--- src/rtl/reg_ronly_bank_if.sv ---
// ---------------------------------------------------------------------------
// reg_ronly_bank_if
// Core-bus read port of the read-only register bank.
//   re     : read enable, driven by the bus master
//   raddr  : channel select, valid while re=1
//   rdata  : combinational read data returned by the bank
// Modports: master (core side), slave (register bank side).
// ---------------------------------------------------------------------------
interface reg_ronly_bank_if #(
    parameter int AW = 2,
    parameter int BW = 8
);
    logic          re;
    logic [AW-1:0] raddr;
    logic [BW-1:0] rdata;

    modport master (output re, output raddr, input  rdata);
    modport slave  (input  re, input  raddr, output rdata);
endinterface

--- src/rtl/reg_ronly_bank.sv ---
// ---------------------------------------------------------------------------
// reg_ronly_bank
// Bank of CH read-only peripheral registers, BW bits each. Each channel is
// either LEVEL (tracks its input, frozen while being read) or STICKY
// (accumulates rising edges, cleared by the read that returns them).
// Ports:
//   clk, rst_n : clock, asynchronous active-low reset
//   datain     : CH*BW peripheral inputs, channel k at [k*BW +: BW]
//   bus        : read port (re, raddr, rdata), slave side
//   irq        : registered OR of every STICKY channel register
// ---------------------------------------------------------------------------
module reg_ronly_bank #(
    parameter int              BW     = 8,
    parameter int              CH     = 4,
    parameter int              AW     = 2,
    parameter logic [CH-1:0]   STICKY = {CH{1'b0}}
) (
    input  logic               clk,
    input  logic               rst_n,
    input  logic [CH*BW-1:0]   datain,
    reg_ronly_bank_if.slave    bus,
    output logic               irq
);

    logic [CH-1:0] sel;       // channel selected this cycle
    logic [CH-1:0] sel_q;     // channel selected last cycle
    logic [CH-1:0] read_end;  // selection just ended

    logic [BW-1:0] data_q [CH];
    logic [BW-1:0] pend_q [CH];  // events seen while a read was in progress
    logic [BW-1:0] prev_q [CH];  // previous input, for edge detection
    logic [BW-1:0] data_d [CH];
    logic [BW-1:0] pend_d [CH];
    logic [BW-1:0] rise   [CH];
    logic          irq_d;

    // An address at or above CH matches no k, so an out-of-range read
    // selects nothing and leaves every channel untouched.
    // NOTE: every combinational output gets a default before the loop so no
    // path leaves it unassigned, which would infer a latch.
    always_comb begin
        sel      = '0;
        read_end = '0;
        for (int k = 0; k < CH; k++) begin
            sel[k]      = bus.re && (bus.raddr == AW'(k));
            read_end[k] = sel_q[k] && !sel[k];
        end
    end

    always_comb begin
        bus.rdata = '0;
        for (int k = 0; k < CH; k++) begin
            if (sel[k]) begin
                bus.rdata = data_q[k];
            end
        end
    end

    always_comb begin
        irq_d = 1'b0;
        for (int k = 0; k < CH; k++) begin
            rise[k]   = datain[k*BW +: BW] & ~prev_q[k];
            data_d[k] = data_q[k];
            pend_d[k] = '0;
            if (STICKY[k]) begin
                if (sel[k]) begin
                    // Frozen for the bus; park new events until the read ends.
                    pend_d[k] = pend_q[k] | rise[k];
                end else if (read_end[k]) begin
                    // Clear what was returned; new events win over the clear.
                    data_d[k] = pend_q[k] | rise[k];
                end else begin
                    data_d[k] = data_q[k] | pend_q[k] | rise[k];
                end
                irq_d = irq_d | (|data_d[k]);
            end else if (!sel[k]) begin
                data_d[k] = datain[k*BW +: BW];
            end
        end
    end

    // NOTE: all state is updated with non-blocking assignments so every
    // register samples the pre-edge values regardless of statement order.
    // NOTE: the register arrays are small flop banks, not RAM, so they are
    // cleared by the asynchronous reset like any other state.
    always_ff @(posedge clk or negedge rst_n) begin
        if (!rst_n) begin
            for (int k = 0; k < CH; k++) begin
                data_q[k] <= '0;
                pend_q[k] <= '0;
                prev_q[k] <= '0;
            end
            sel_q <= '0;
            irq   <= 1'b0;
        end else begin
            for (int k = 0; k < CH; k++) begin
                data_q[k] <= data_d[k];
                pend_q[k] <= pend_d[k];
                prev_q[k] <= datain[k*BW +: BW];
            end
            sel_q <= sel;
            irq   <= irq_d;
        end
    end

endmodule
--- src/flat_wrapper.sv ---
// flat-port wrapper written by rule: the top's interface ports become plain ports
module reg_ronly_bank_flat 
#(
    parameter int              BW     = 8,
    parameter int              CH     = 4,
    parameter int              AW     = 2,
    parameter logic [CH-1:0]   STICKY = {CH{1'b0}}
)
  (clk, rst_n, datain, irq, bus_re, bus_raddr, bus_rdata);
  reg_ronly_bank_if #(.AW(AW), .BW(BW)) bus_i ();
  input  logic clk;
  input  logic rst_n;
  input  logic [CH*BW-1:0] datain;
  output logic irq;
  input wire logic [$bits(bus_i.re)-1:0] bus_re;
  input wire logic [$bits(bus_i.raddr)-1:0] bus_raddr;
  output wire logic [$bits(bus_i.rdata)-1:0] bus_rdata;
  assign bus_i.re = bus_re;
  assign bus_i.raddr = bus_raddr;
  assign bus_rdata = bus_i.rdata;
  reg_ronly_bank #(.BW(BW), .CH(CH), .AW(AW), .STICKY(STICKY)) u_core (.clk(clk), .rst_n(rst_n), .datain(datain), .bus(bus_i), .irq(irq));
endmodule
--- config.mk ---
export PLATFORM = ihp-sg13g2
export DESIGN_NAME = reg_ronly_bank_flat
export DESIGN_NICKNAME = d
export VERILOG_FILES = /design/src/rtl/reg_ronly_bank_if.sv /design/src/rtl/reg_ronly_bank.sv /design/src/flat_wrapper.sv
export SDC_FILE = /design/constraint.sdc
export NUM_CORES = 1
export LEC_CHECK = 0
export BUFFER_PORTS_ARGS = -buffer_cell sg13g2_buf_2
export CAP_MARGIN = 20
export CORE_AREA = 35 35 106 109
export CTS_CLUSTER_DIAMETER = 120
export DETAILED_ROUTE_END_ITERATION = 8
export DIE_AREA = 0 0 141 144
export PLACE_DENSITY = 0.93
export REMOVE_ABC_BUFFERS = 1
export SLEW_MARGIN = 20
export SYNTH_ARGS = -nofsm -noshare
export SYNTH_HDL_FRONTEND = slang
export SYNTH_SLANG_ARGS = --single-unit
--- constraint.sdc ---
create_clock -name clk -period 1.7 [get_ports clk]
set_input_delay 0.34 -clock clk [delete_from_list [all_inputs] [get_ports clk]]
set_output_delay 0.34 -clock clk [all_outputs]
set_load 0.01 [all_outputs]
==> key figures, run 1 <==
Status
  • Status: completed

Yosys
  • Post-Synthesis Cells: between 90 and 100
  • Sequential area share after synthesis: between 50% and 60%
  • Most frequent cells after synthesis: dfrbpq_1 (32), mux2_1 (32), and2_1 (8), mux4_1 (8), buf_8 (3)
  • Post-Syn Area: 2740 um2
  • Yosys warns: 1
  • Cell taking the most area after synthesis: dfrbpq_1
  • Yosys cell types: 13
  • Synth area leaders: dfrbpq_1 (57%), mux2_1 (21%), mux4_1 (11%)
  • #FFs+latches synth: 32
  • Yosys top cell area share: 57.3%
  • Most used flip-flop cell after synthesis: dfrbpq_1
  • Syn avg cell area: about 30 um2

Setup path
  • Crit-path cells: buf_2 > buf_2 > mux4_1 > and2_1 > buf_2
  • Startpoint types: input pin
  • Setup crit end kind: primary output
  • Most Frequent Cell on Critical Path: buf_2
  • R2R Path Start: u_core.data_q[23]$_DFFE_PN0N_
  • Slowest-stage cell, CP: mux4_1
  • Worst path required time: 1.36 ns
  • Max stage delay on crit path: about 0.26 ns
  • Worst Path Arrival: 1.07 ns
  • Crit. Startpoint: bus_raddr[0]
  • Setup CP Type: in -> out
  • CP Max Fanout: 8

Layout
  • Fin nets: ~190
  • Multi-input gate area: 1030 um2
  • Cell Count, Final, Fillers Out: roughly 150
  • # fillers: about 230
  • Storage element area: roughly 1600 um2
  • Final instance area: around 3200 um2
  • Largest register by flop count: u_core.data_q
  • Share of cells above drive strength 1: between 40% and 50%
  • Max reg flops: 32
  • Area grow syn2layout: 16.8%
  • Util after Layout: 66.6%
  • Biggest regs: u_core.data_q x32
  • Antenna diodes: 0

Routing
  • Metal4 Wirelength: between 30 and 40 um
  • Metal2 Routed Length: around 3.1 mm
  • DRT Wirelength: ~5.9 mm
  • Initial detailed-routing violation count: 45
  • Max Used Layer: Metal5
  • Final ANT Viol Nets: 0
  • WL Metal3: between 2 and 3 mm
  • Drt pass-1 iters: 4
  • DRC errors left: 0
  • WL per Instance: between 30 and 40 um
  • DR vias: about 900
  • Via density per instance: ~6.1

CTS
  • CTS sink cnt: 32
  • Clk root buf: buf_4
  • CTS tree: built
  • CTS max path bufs: 2
  • Clock latency on the worst-skew pair: ~0.21 ns
  • Hold-fix buffers, CTS: 0
  • Post-CTS setup buffer count: 0
  • H-tree depth: 3
  • CTS Buf Count: 9
  • Post_cts resized: 0
  • Clk slew on worst S/H paths: roughly 0.03 ns

Global routing
  • Total track usage: roughly 4%
  • Initial antenna violation count: 0
  • First-pass GRT wire length: roughly 8.5 mm
  • Vias in the first global route: roughly 1000
  • Pin count of the biggest net entering global routing: 9
  • GRT overflow: 0

STA
  • Worst Max-Slew Pin Slew: approximately 0.29 ns
  • Setup-failing EPs final: 0
  • Fin crit period: roughly 1.4 ns
  • Fin Setup TNS: 0 ns
  • Slew headroom: between 80% and 90%
  • RSZ-0062 raised after global routing: no
  • Final Max Slew Viols: 0
  • Final Hold Fails: 0
  • Max Fclk: slightly above 0.7 GHz
  • Max-fanout violation count: 0
  • Min Hold Slack: 0.317 ns
  • Clk_skew: 0 ns
  • Final critical-path share of the clock period: between 80% and 90%

Hold path
  • Worst min path class: reg -> reg
  • Hold path startpoint: u_core.data_q[12]$_DFFE_PN0N_

Placed design
  • Cell Area, Placed: approximately 3100 um2
  • Final HPWL DP: between 4 and 5 mm
  • Placed cells: 140
  • I/O Buffers: 44
  • Routability Congestion: 0.557

Power
  • Pleak: 123 nW
  • VDD IR max: 6.05 mV
  • PwrDens: about 490 nW/um2

Floorplanning
  • Die H: 144 um
  • Starting Density: 57.0%
  • Top Ports: 46
  • Row count: 18
  • Well Taps: 0
  • Core area: between 4000 and 5000 um2
  • Die area: approximately 20000 um2
  • Die X: 141 um

Flow run
  • Max-Cap Viols: 0
worst max-delay path: cells and delay by family:
| family | cells | cell delay [ns] |
|---|---|---|
| buf+inv | 3 | 0.38 |
| mux | 1 | 0.26 |
| simple gates | 1 | 0.08 |
layer usage:
layer / global-route usage, % / up-vias
Metal1: - / 483
Metal2: 9.49 / 408
Metal3: 6.71 / 10
Metal4: 0 / 2
Metal5: 0 / -
layout by cell type, fill, tap and decap left out:
cell	count
dfrbpq_1	32
buf_1	7
mux2_1	32
buf_2	46
nor2b_2	2
mux4_1	8
buf_4	9
nor2_2	1
and2_1	8
nand3_1	1
nand2_2	2
tielo	1
report_power, final:
part	total (W)	switching (W)	internal [W]
logic	0.000155	0.0000596	0.0000955
registers	0.00107	0.0000187	0.00105
clock network	0.000357	0.000164	0.000193
cells by family after synthesis:
family / synth area share [%]
flops: 57.3
simple gates: 5.10
buf+inv: 5.04
mux: 32.3
other cells: 0.265
final timing paths:
kind | to | slack (ns) | cells after the start
worst max-delay path | bus_rdata[1] | 0.29 | 5
worst min-delay path | u_core.data_q[12]$_DFFE_PN0N_ | 0.32 | 1
worst max register to register | u_core.data_q[23]$_DFFE_PN0N_ | 1.26 | 1
worst min register to register | u_core.data_q[12]$_DFFE_PN0N_ | 0.32 | 1
max in group asynchronous | u_core.data_q[21]$_DFFE_PN0N_ | 1.02 | 2
min in group asynchronous | u_core.data_q[0]$_DFFE_PN0N_ | 0.37 | 1
final cells by class:
type                    count  area share [%]
clock buffers               9            4.08
multi-input cells          54            32.0
flip-flops and latches     32            49.0
tie cells                   1           0.227
repair buffers             53            14.6
metrics by stage:
| stage | setup slack [ns] | power, W |
|---|---|---|
| global placement | 0.305 | 0.00123 |
| CTS | 0.287 | 0.00159 |
| finish | 0.295 | 0.00158 |
| floorplan | 0.736 | 0.00115 |
| detailed placement | 0.288 | 0.00124 |
| global route | 0.251 | 0.00164 |
Power figures use the tool's default switching activity.
==> run 2, diff against run 1 <==
--- a/config.mk
+++ b/config.mk
@@ -5,13 +5,14 @@
 export SDC_FILE = /design/constraint.sdc
 export NUM_CORES = 1
 export LEC_CHECK = 0
+export ABC_AREA = 1
 export BUFFER_PORTS_ARGS = -buffer_cell sg13g2_buf_2
 export CAP_MARGIN = 20
-export CORE_AREA = 35 35 106 109
+export CORE_AREA = 35 35 99 128
 export CTS_CLUSTER_DIAMETER = 120
 export DETAILED_ROUTE_END_ITERATION = 8
-export DIE_AREA = 0 0 141 144
-export PLACE_DENSITY = 0.93
+export DIE_AREA = 0 0 134 163
+export PLACE_DENSITY = 0.87
 export REMOVE_ABC_BUFFERS = 1
 export SLEW_MARGIN = 20
 export SYNTH_ARGS = -nofsm -noshare
==> constraint.sdc (replaced) <==
create_clock -name clk -period 1.35 [get_ports clk]
set_input_delay 0.27 -clock clk [delete_from_list [all_inputs] [get_ports clk]]
set_output_delay 0.27 -clock clk [all_outputs]
set_load 0.01 [all_outputs]
==> run 2 against run 1 <==
Clock power increased by 26%. Via count up 50%. Highest routed layer is now Metal4. Worst setup slack worse by 0.18 ns. Design area rose by 9.4%. Sequential share of layout area down 4.2 points.
==> key figures, run 2 <==
Status
  • Status: completed

Setup path
  • Startpoint types: input pin
  • Slowest-stage cell, CP: nor3_1
  • Worst Path Arrival: 0.97 ns (-0.10 ns)
  • Setup CP Type: in -> out
  • CP Buf/Inv Count: 3 (unchanged)
  • Crit-path cells: buf_2 > nand2_2 > buf_2 > nor3_1 > nor2_1 > nand2_1 > buf_2
  • Max stage delay on crit path: 0.15 ns (-0.11 ns)
  • Worst path required time: 1.08 ns (-0.28 ns)
  • Most Frequent Cell on Critical Path: buf_2
  • Delay-heaviest family, CP: simple AND/OR/NAND/NOR gates
  • Setup crit end kind: primary output
  • CP Max Fanout: 8 (unchanged)

Global routing
  • First-pass GRT wire length: 9.29 mm (+9.5%)
  • GRT overflow: 0 (unchanged)
  • Initial antenna violation count: 0 (unchanged)
  • Total track usage: 4.04% (+0.052 points)
  • Pin count of the biggest net entering global routing: 9 (unchanged)
  • Vias in the first global route: 1421 (+39%)

Yosys
  • Synth area leaders: dfrbpq_1 (53%), nand2b_1 (9.9%), nor3_1 (7.4%)
  • Post-Syn Area: 2940 um2 (+7.4%)
  • Syn avg cell area: 15.2 um2 (-49%)
  • Post-Synthesis Cells: 194 (+110%)
  • Most frequent cells after synthesis: dfrbpq_1 (32), nand2b_1 (32), inv_1 (24), nor3_1 (24), o21ai_1 (24)
  • Yosys cell types: 17 (+4)
  • Yosys warns: 1 (unchanged)
  • Sequential area share after synthesis: 53.3% (-3.9 points)
  • Cell taking the most area after synthesis: dfrbpq_1
  • Most used flip-flop cell after synthesis: dfrbpq_1
  • #FFs+latches synth: 32 (unchanged)
  • Yosys top cell area share: 53.3% (-3.9 points)

STA
  • Final critical-path share of the clock period: 91.6%
  • Min Hold Slack: 0.218 ns (-0.0986 ns)
  • Fin crit period: roughly 1.2 ns
  • Setup-failing EPs final: 0 (unchanged)
  • Final Hold Fails: 0 (unchanged)
  • Clk_skew: 0 ns (unchanged)
  • Worst Setup Slack, final: 0.113 ns (-0.182 ns)
  • Fin Setup TNS: 0 ns (unchanged)
  • Final Max Slew Viols: 0 (unchanged)
  • Max Fclk: between 0.8 and 0.9 GHz
  • Slew headroom: 91.0% (+2.4 points)
  • Worst Max-Slew Pin Slew: 0.224 ns (-0.0606 ns)
  • RSZ-0062 raised after global routing: no
  • Max-fanout violation count: 0 (unchanged)

CTS
  • Clk root buf: buf_4
  • CTS max path bufs: 2 (unchanged)
  • Post_cts resized: 0 (unchanged)
  • Clock latency on the worst-skew pair: 0.22 ns (about the same)
  • CTS tree: built
  • Clk slew on worst S/H paths: 0.04 ns (about the same)
  • CTS sink cnt: 32 (unchanged)
  • CTS Buf Count: 9 (unchanged)
  • Post-CTS setup buffer count: 0 (unchanged)
  • H-tree depth: 3 (unchanged)
  • Hold-fix buffers, CTS: 0 (unchanged)

Layout
  • # fillers: 316 (+40%)
  • Area grow syn2layout: 19.1%
  • Most frequent cells in the layout: buf_2 (48), nand2b_1 (32), dfrbpq_1 (32)
  • Share of cells above drive strength 1: 24.3% (-16 points)
  • Antenna diodes: 0 (unchanged)
  • Max reg flops: 32 (unchanged)
  • Multi-input gate area: 1070 um2 (+4.2%)
  • Biggest regs: u_core.data_q x32
  • Largest register by flop count: u_core.data_q
  • Storage element area: 1570 um2 (unchanged)
  • Fin nets: 298 (+59%)
  • Most common cell after layout, fill and taps aside: buf_2

Routing
  • Via density per instance: 5.23 (-14%)
  • WL per Instance: 23.6 um (-40%)
  • DRT Wirelength: 6.11 mm (+3.5%)
  • Final ANT Viol Nets: 0 (unchanged)
  • Metal2 Routed Length: 3.66 mm (+19%)
  • WL Metal3: 2.32 mm (-17%)
  • Drt pass-1 iters: 4 (unchanged)
  • DRC errors left: 0 (unchanged)
  • Initial detailed-routing violation count: 67 (+49%)
  • Metal4 Wirelength: 133 um (+270%)
  • DR vias: 1355 (+50%)

Power
  • Pwr Total: 0.00199 W (+26%)
  • Pleak: 145 nW (+18%)
  • PwrDens: 570 nW/um2 (+15%)
  • VDD IR max: 8.70 mV (+44%)

Floorplanning
  • Die H: 163 um (+13%)
  • Well Taps: 0 (unchanged)
  • Row count: 23 (+5)
  • Die area: 21800 um2 (+7.6%)
  • Core area: 5550 um2 (+16%)
  • Die X: 134 um (-5.0%)
  • Top Ports: 46 (unchanged)
  • Starting Density: 53.0% (-4.1 points)

Placed design
  • Final HPWL DP: 5.17 mm (+8.1%)
  • Pre-CTS setup slack: 0.114 ns (-0.174 ns)
  • I/O Buffers: 44 (unchanged)
  • Routability Congestion: 0.501 (-10%)

Flow run
  • Max-Cap Viols: 0 (unchanged)

Hold path
  • Worst min path class: in -> reg
-- run 2: cell types whose count changed in the layout (fill, tap and decap cells not counted), sizes merged, moves of 16 or more --
cell    change
nor3       +24
nand2b     +32
mux2       -32
inv        +26
o21ai      +24
nand2      +16
-- run 2: power breakdown --
group | switching [W] | internal (W)
Clock | 0.000207 | 0.000243
Combinational | 0.000106 | 0.0000946
Sequential | 0.0000104 | 0.00133
-- run 2: path summary, 6_finish.rpt --
kind / cells past startpoint / start / endpoint / slack, ns
hold / removal: 3 / datain[23] / u_core.data_q[15]$_DFFE_PN0N_ / 0.22
setup / recovery: 7 / bus_re / bus_rdata[1] / 0.11
hold reg to reg: 3 / u_core.data_q[29]$_DFFE_PN0N_ / u_core.data_q[29]$_DFFE_PN0N_ / 0.35
setup reg to reg: 3 / u_core.data_q[17]$_DFFE_PN0N_ / u_core.data_q[17]$_DFFE_PN0N_ / 0.77
max in group asynchronous: 2 / rst_n / u_core.data_q[19]$_DFFE_PN0N_ / 0.76
min in group asynchronous: 1 / rst_n / u_core.data_q[13]$_DFFE_PN0N_ / 0.29
-- run 2: layer usage --
metal   GRT usage, %  share of wire [%]
Metal4             0                2.2
Metal2          11.2                 60
Metal3          5.59                 38
Metal5             0                  0
-- run 2: layout make-up --
type | instances | area share (%)
Inverter | 26 | 4.15
Multi-Input combinational cell | 123 | 30.5
Sequential cell | 32 | 44.8
Clock buffer | 9 | 3.73
Tie cell | 1 | 0.207
Timing Repair Buffer | 68 | 16.6
-- run 2: through the flow --
step           util (%)  instances  cell area, um2
2_1_floorplan         -        182            2790
3_3_place_gp       60.7        250            3370
3_5_place_dp       60.7        250            3370
4_1_cts            63.1        259            3500
5_1_grt            63.1        259            3500
6_report           63.1        259            3500
-- run 2: tightest hold or removal path, stage by stage --
cell	delay (ns)
buf_2	0.06
nand2_1	0.03
nand2b_1	0.05
-- run 2: cells by family after synthesis --
family                 after synthesis  share of synthesized area, %
other                                1                         0.247
flip-flops                          32                          53.3
AND/OR/NAND/NOR                     99                          29.0
AO/OA/AOI/OAI                       24                          7.41
buffers and inverters               38                          10.1
==> run 3, diff against run 2 <==
--- a/config.mk
+++ b/config.mk
@@ -12,7 +12,7 @@
 export CTS_CLUSTER_DIAMETER = 120
 export DETAILED_ROUTE_END_ITERATION = 8
 export DIE_AREA = 0 0 134 163
-export PLACE_DENSITY = 0.87
+export PLACE_DENSITY = 0.76
 export REMOVE_ABC_BUFFERS = 1
 export SLEW_MARGIN = 20
 export SYNTH_ARGS = -nofsm -noshare
==> run 3 against run 2 <==
Global-route usage is 0.092 points lower. Worst hold slack gained 0.0052 ns. Final cell count decreased by 0.77%. Register-to-register slack gained 0.02 ns. Combinational power is essentially flat. Sequential share of layout area is 0.14 points lower. Critical path type unchanged. Die area did not move. Clock power grew 1%. Non-clock buffer count down 2.
==> key figures, run 3 (synthesis results as in run 2) <==
Power
  • Clock power frac: 22.8% (+0.2 points)
  • Pleak: 149 nW (+2.4%)
  • Reg power frac: 67.1% (-0.3 points)
  • PwrDens: 570 nW/um2 (about the same)
  • Total internal power: 0.00167 W (+0.17%)
  • Sw frac: 16.4% (+0.17 points)
  • VDD IR max: 3.82 mV (-56%)
  • Comb power frac: 10.1% (about the same)
  • Psw: 0.000328 W (+1.4%)

STA
  • Setup-failing EPs final: 0 (unchanged)
  • Fin crit period: 1.24 ns (+0.00588 ns)
  • Max-fanout violation count: 0 (unchanged)
  • Worst Max-Slew Pin Slew: 0.234 ns (+0.00952 ns)
  • Fin Setup TNS: 0 ns (unchanged)
  • RSZ-0062 raised after global routing: no
  • Slew headroom: 90.7% (-0.38 points)
  • Clk_skew: 0 ns (unchanged)
  • Final Hold Fails: 0 (unchanged)
  • Final critical-path share of the clock period: 92.1% (+0.44 points)
  • Max Fclk: 0.804 GHz (-0.47%)
  • Final Max Slew Viols: 0 (unchanged)

Setup path
  • Setup crit end kind: primary output
  • Register-to-Register Path Depth: 3 (unchanged)
  • Setup CP Type: in -> out
  • Worst Path Arrival: 0.97 ns (about the same)
  • Worst path required time: 1.08 ns (about the same)
  • Startpoint types: input pin
  • CP Max Fanout: 7 (-1)

Layout
  • Max reg flops: 32 (unchanged)
  • Most common cell after layout, fill and taps aside: buf_2
  • Antenna diodes: 0 (unchanged)
  • Most frequent cells in the layout: buf_2 (49), nand2b_1 (32), dfrbpq_1 (32)
  • Share of cells above drive strength 1: 25.7% (+1.4 points)
  • # fillers: 295 (-6.6%)
  • Area grow syn2layout: 19.4%
  • Fin nets: 296 (-0.67%)
  • Cell Count, Final, Fillers Out: 257 (-0.77%)
  • Multi-input gate area: 1070 um2 (unchanged)
  • Biggest regs: u_core.data_q x32
  • Storage element area: 1570 um2 (unchanged)
  • Largest register by flop count: u_core.data_q

Floorplanning
  • Die H: 163 um (unchanged)
  • Die X: 134 um (unchanged)
  • Row count: 23 (unchanged)
  • Starting Density: 53.0% (unchanged)
  • Well Taps: 0 (unchanged)
  • Core area: 5550 um2 (unchanged)
  • Top Ports: 46 (unchanged)
  • Die area: 21800 um2 (unchanged)

Global routing
  • First-pass GRT wire length: 9.03 mm (-2.8%)
  • Pin count of the biggest net entering global routing: 9 (unchanged)
  • GRT overflow: 0 (unchanged)
  • Vias in the first global route: 1408 (-0.91%)
  • Total track usage: 3.95% (-0.092 points)
  • Initial antenna violation count: 0 (unchanged)

Placed design
  • I/O Buffers: 44 (unchanged)
  • Placed cells: 248 (-0.80%)
  • Final HPWL DP: 4.97 mm (-3.8%)
  • Routability Congestion: 0.520 (+3.8%)

CTS
  • CTS Buf Count: 9 (unchanged)
  • Clk slew on worst S/H paths: 0.04 ns (about the same)
  • CTS sink cnt: 32 (unchanged)
  • Clock latency on the worst-skew pair: 0.22 ns (about the same)
  • H-tree depth: 3 (unchanged)
  • Clk root buf: buf_4
  • CTS tree: built
  • Post-CTS setup buffer count: 0 (unchanged)
  • Hold-fix buffers, CTS: 0 (unchanged)
  • CTS max path bufs: 2 (unchanged)
  • Post_cts resized: 0 (unchanged)

Hold path
  • Worst min path class: in -> reg
  • Worst hold path depth: 3 (unchanged)

Flow run
  • Max-Cap Viols: 0 (unchanged)

Routing
  • Final ANT Viol Nets: 0 (unchanged)
  • DR vias: 1332 (-1.7%)
  • WL per Instance: 23.6 um (+0.12%)
  • DRC errors left: 0 (unchanged)
  • Initial detailed-routing violation count: 50 (-25%)
  • Via density per instance: 5.18 (-0.93%)
  • Drt pass-1 iters: 4 (unchanged)
  • DRT Wirelength: 6.07 mm (-0.65%)

Status
  • Status: completed
-- run 3: cell count changes in the layout (fill, tap and decap cells not counted) --
cell,before,now
buf_1,20,15
buf_4,9,10
buf_8,0,1
buf_2,48,49
-- run 3: area by class of cell --
type                    instances  share of cell area [%]
inverters                      26                    4.13
multi-input cells             123                    30.4
clock buffers                   9                    3.72
repair buffers                 66                    16.8
flip-flops and latches         32                    44.7
tie cells                       1                   0.207
-- run 3: power by group through the flow --
stage               registers [W]  clock network, W  logic (W)
finish                    0.00134          0.000456   0.000203
global placement          0.00135                 0   0.000202
global route              0.00134          0.000505   0.000225
floorplan                 0.00135                 0  0.0000926
CTS                       0.00134          0.000469   0.000205
detailed placement        0.00135                 0   0.000203
-- run 3: routing by layer --
layer / vias up / share of wire (%) / wire (um) / GRT usage (%)
Metal5: - / 0 / 0 / 0
Metal4: 0 / 0.92 / 56 / 0
Metal3: 10 / 42 / 2550 / 6.20
Metal2: 564 / 57 / 3470 / 10.0
Metal1: 758 / - / - / -
-- run 3: per-stage QoR --
step           utilization (%)  setup WS [ns]  power, W  instance area, um2  hold slack [ns]
6_report                  63.3          0.107   0.00200                3510            0.223
5_1_grt                   63.3         0.0393   0.00208                3510            0.207
4_1_cts                   63.3          0.106   0.00202                3510            0.213
3_5_place_dp              60.9          0.108   0.00156                3380            0.336
3_3_place_gp              60.9          0.106   0.00155                3380            0.333
2_1_floorplan                -          0.186   0.00144                2790            0.322
-- run 3: worst max-delay path, stage by stage --
cell	delay (ns)
buf_2	0.09
buf_2	0.11
buf_1	0.14
nor3_1	0.17
nor2_1	0.07
nand2_1	0.04
buf_2	0.08
-- run 3: worst paths after layout --
kind | from | to | slack, ns
worst max-delay path | bus_raddr[1] | bus_rdata[4] | 0.11
worst min-delay path | datain[12] | u_core.data_q[20]$_DFFE_PN0N_ | 0.22
worst max register to register | u_core.data_q[7]$_DFFE_PN0N_ | u_core.data_q[7]$_DFFE_PN0N_ | 0.79
worst min register to register | u_core.data_q[30]$_DFFE_PN0N_ | u_core.data_q[30]$_DFFE_PN0N_ | 0.34
max in group asynchronous | rst_n | u_core.data_q[14]$_DFFE_PN0N_ | 0.73
min in group asynchronous | rst_n | u_core.data_q[11]$_DFFE_PN0N_ | 0.24
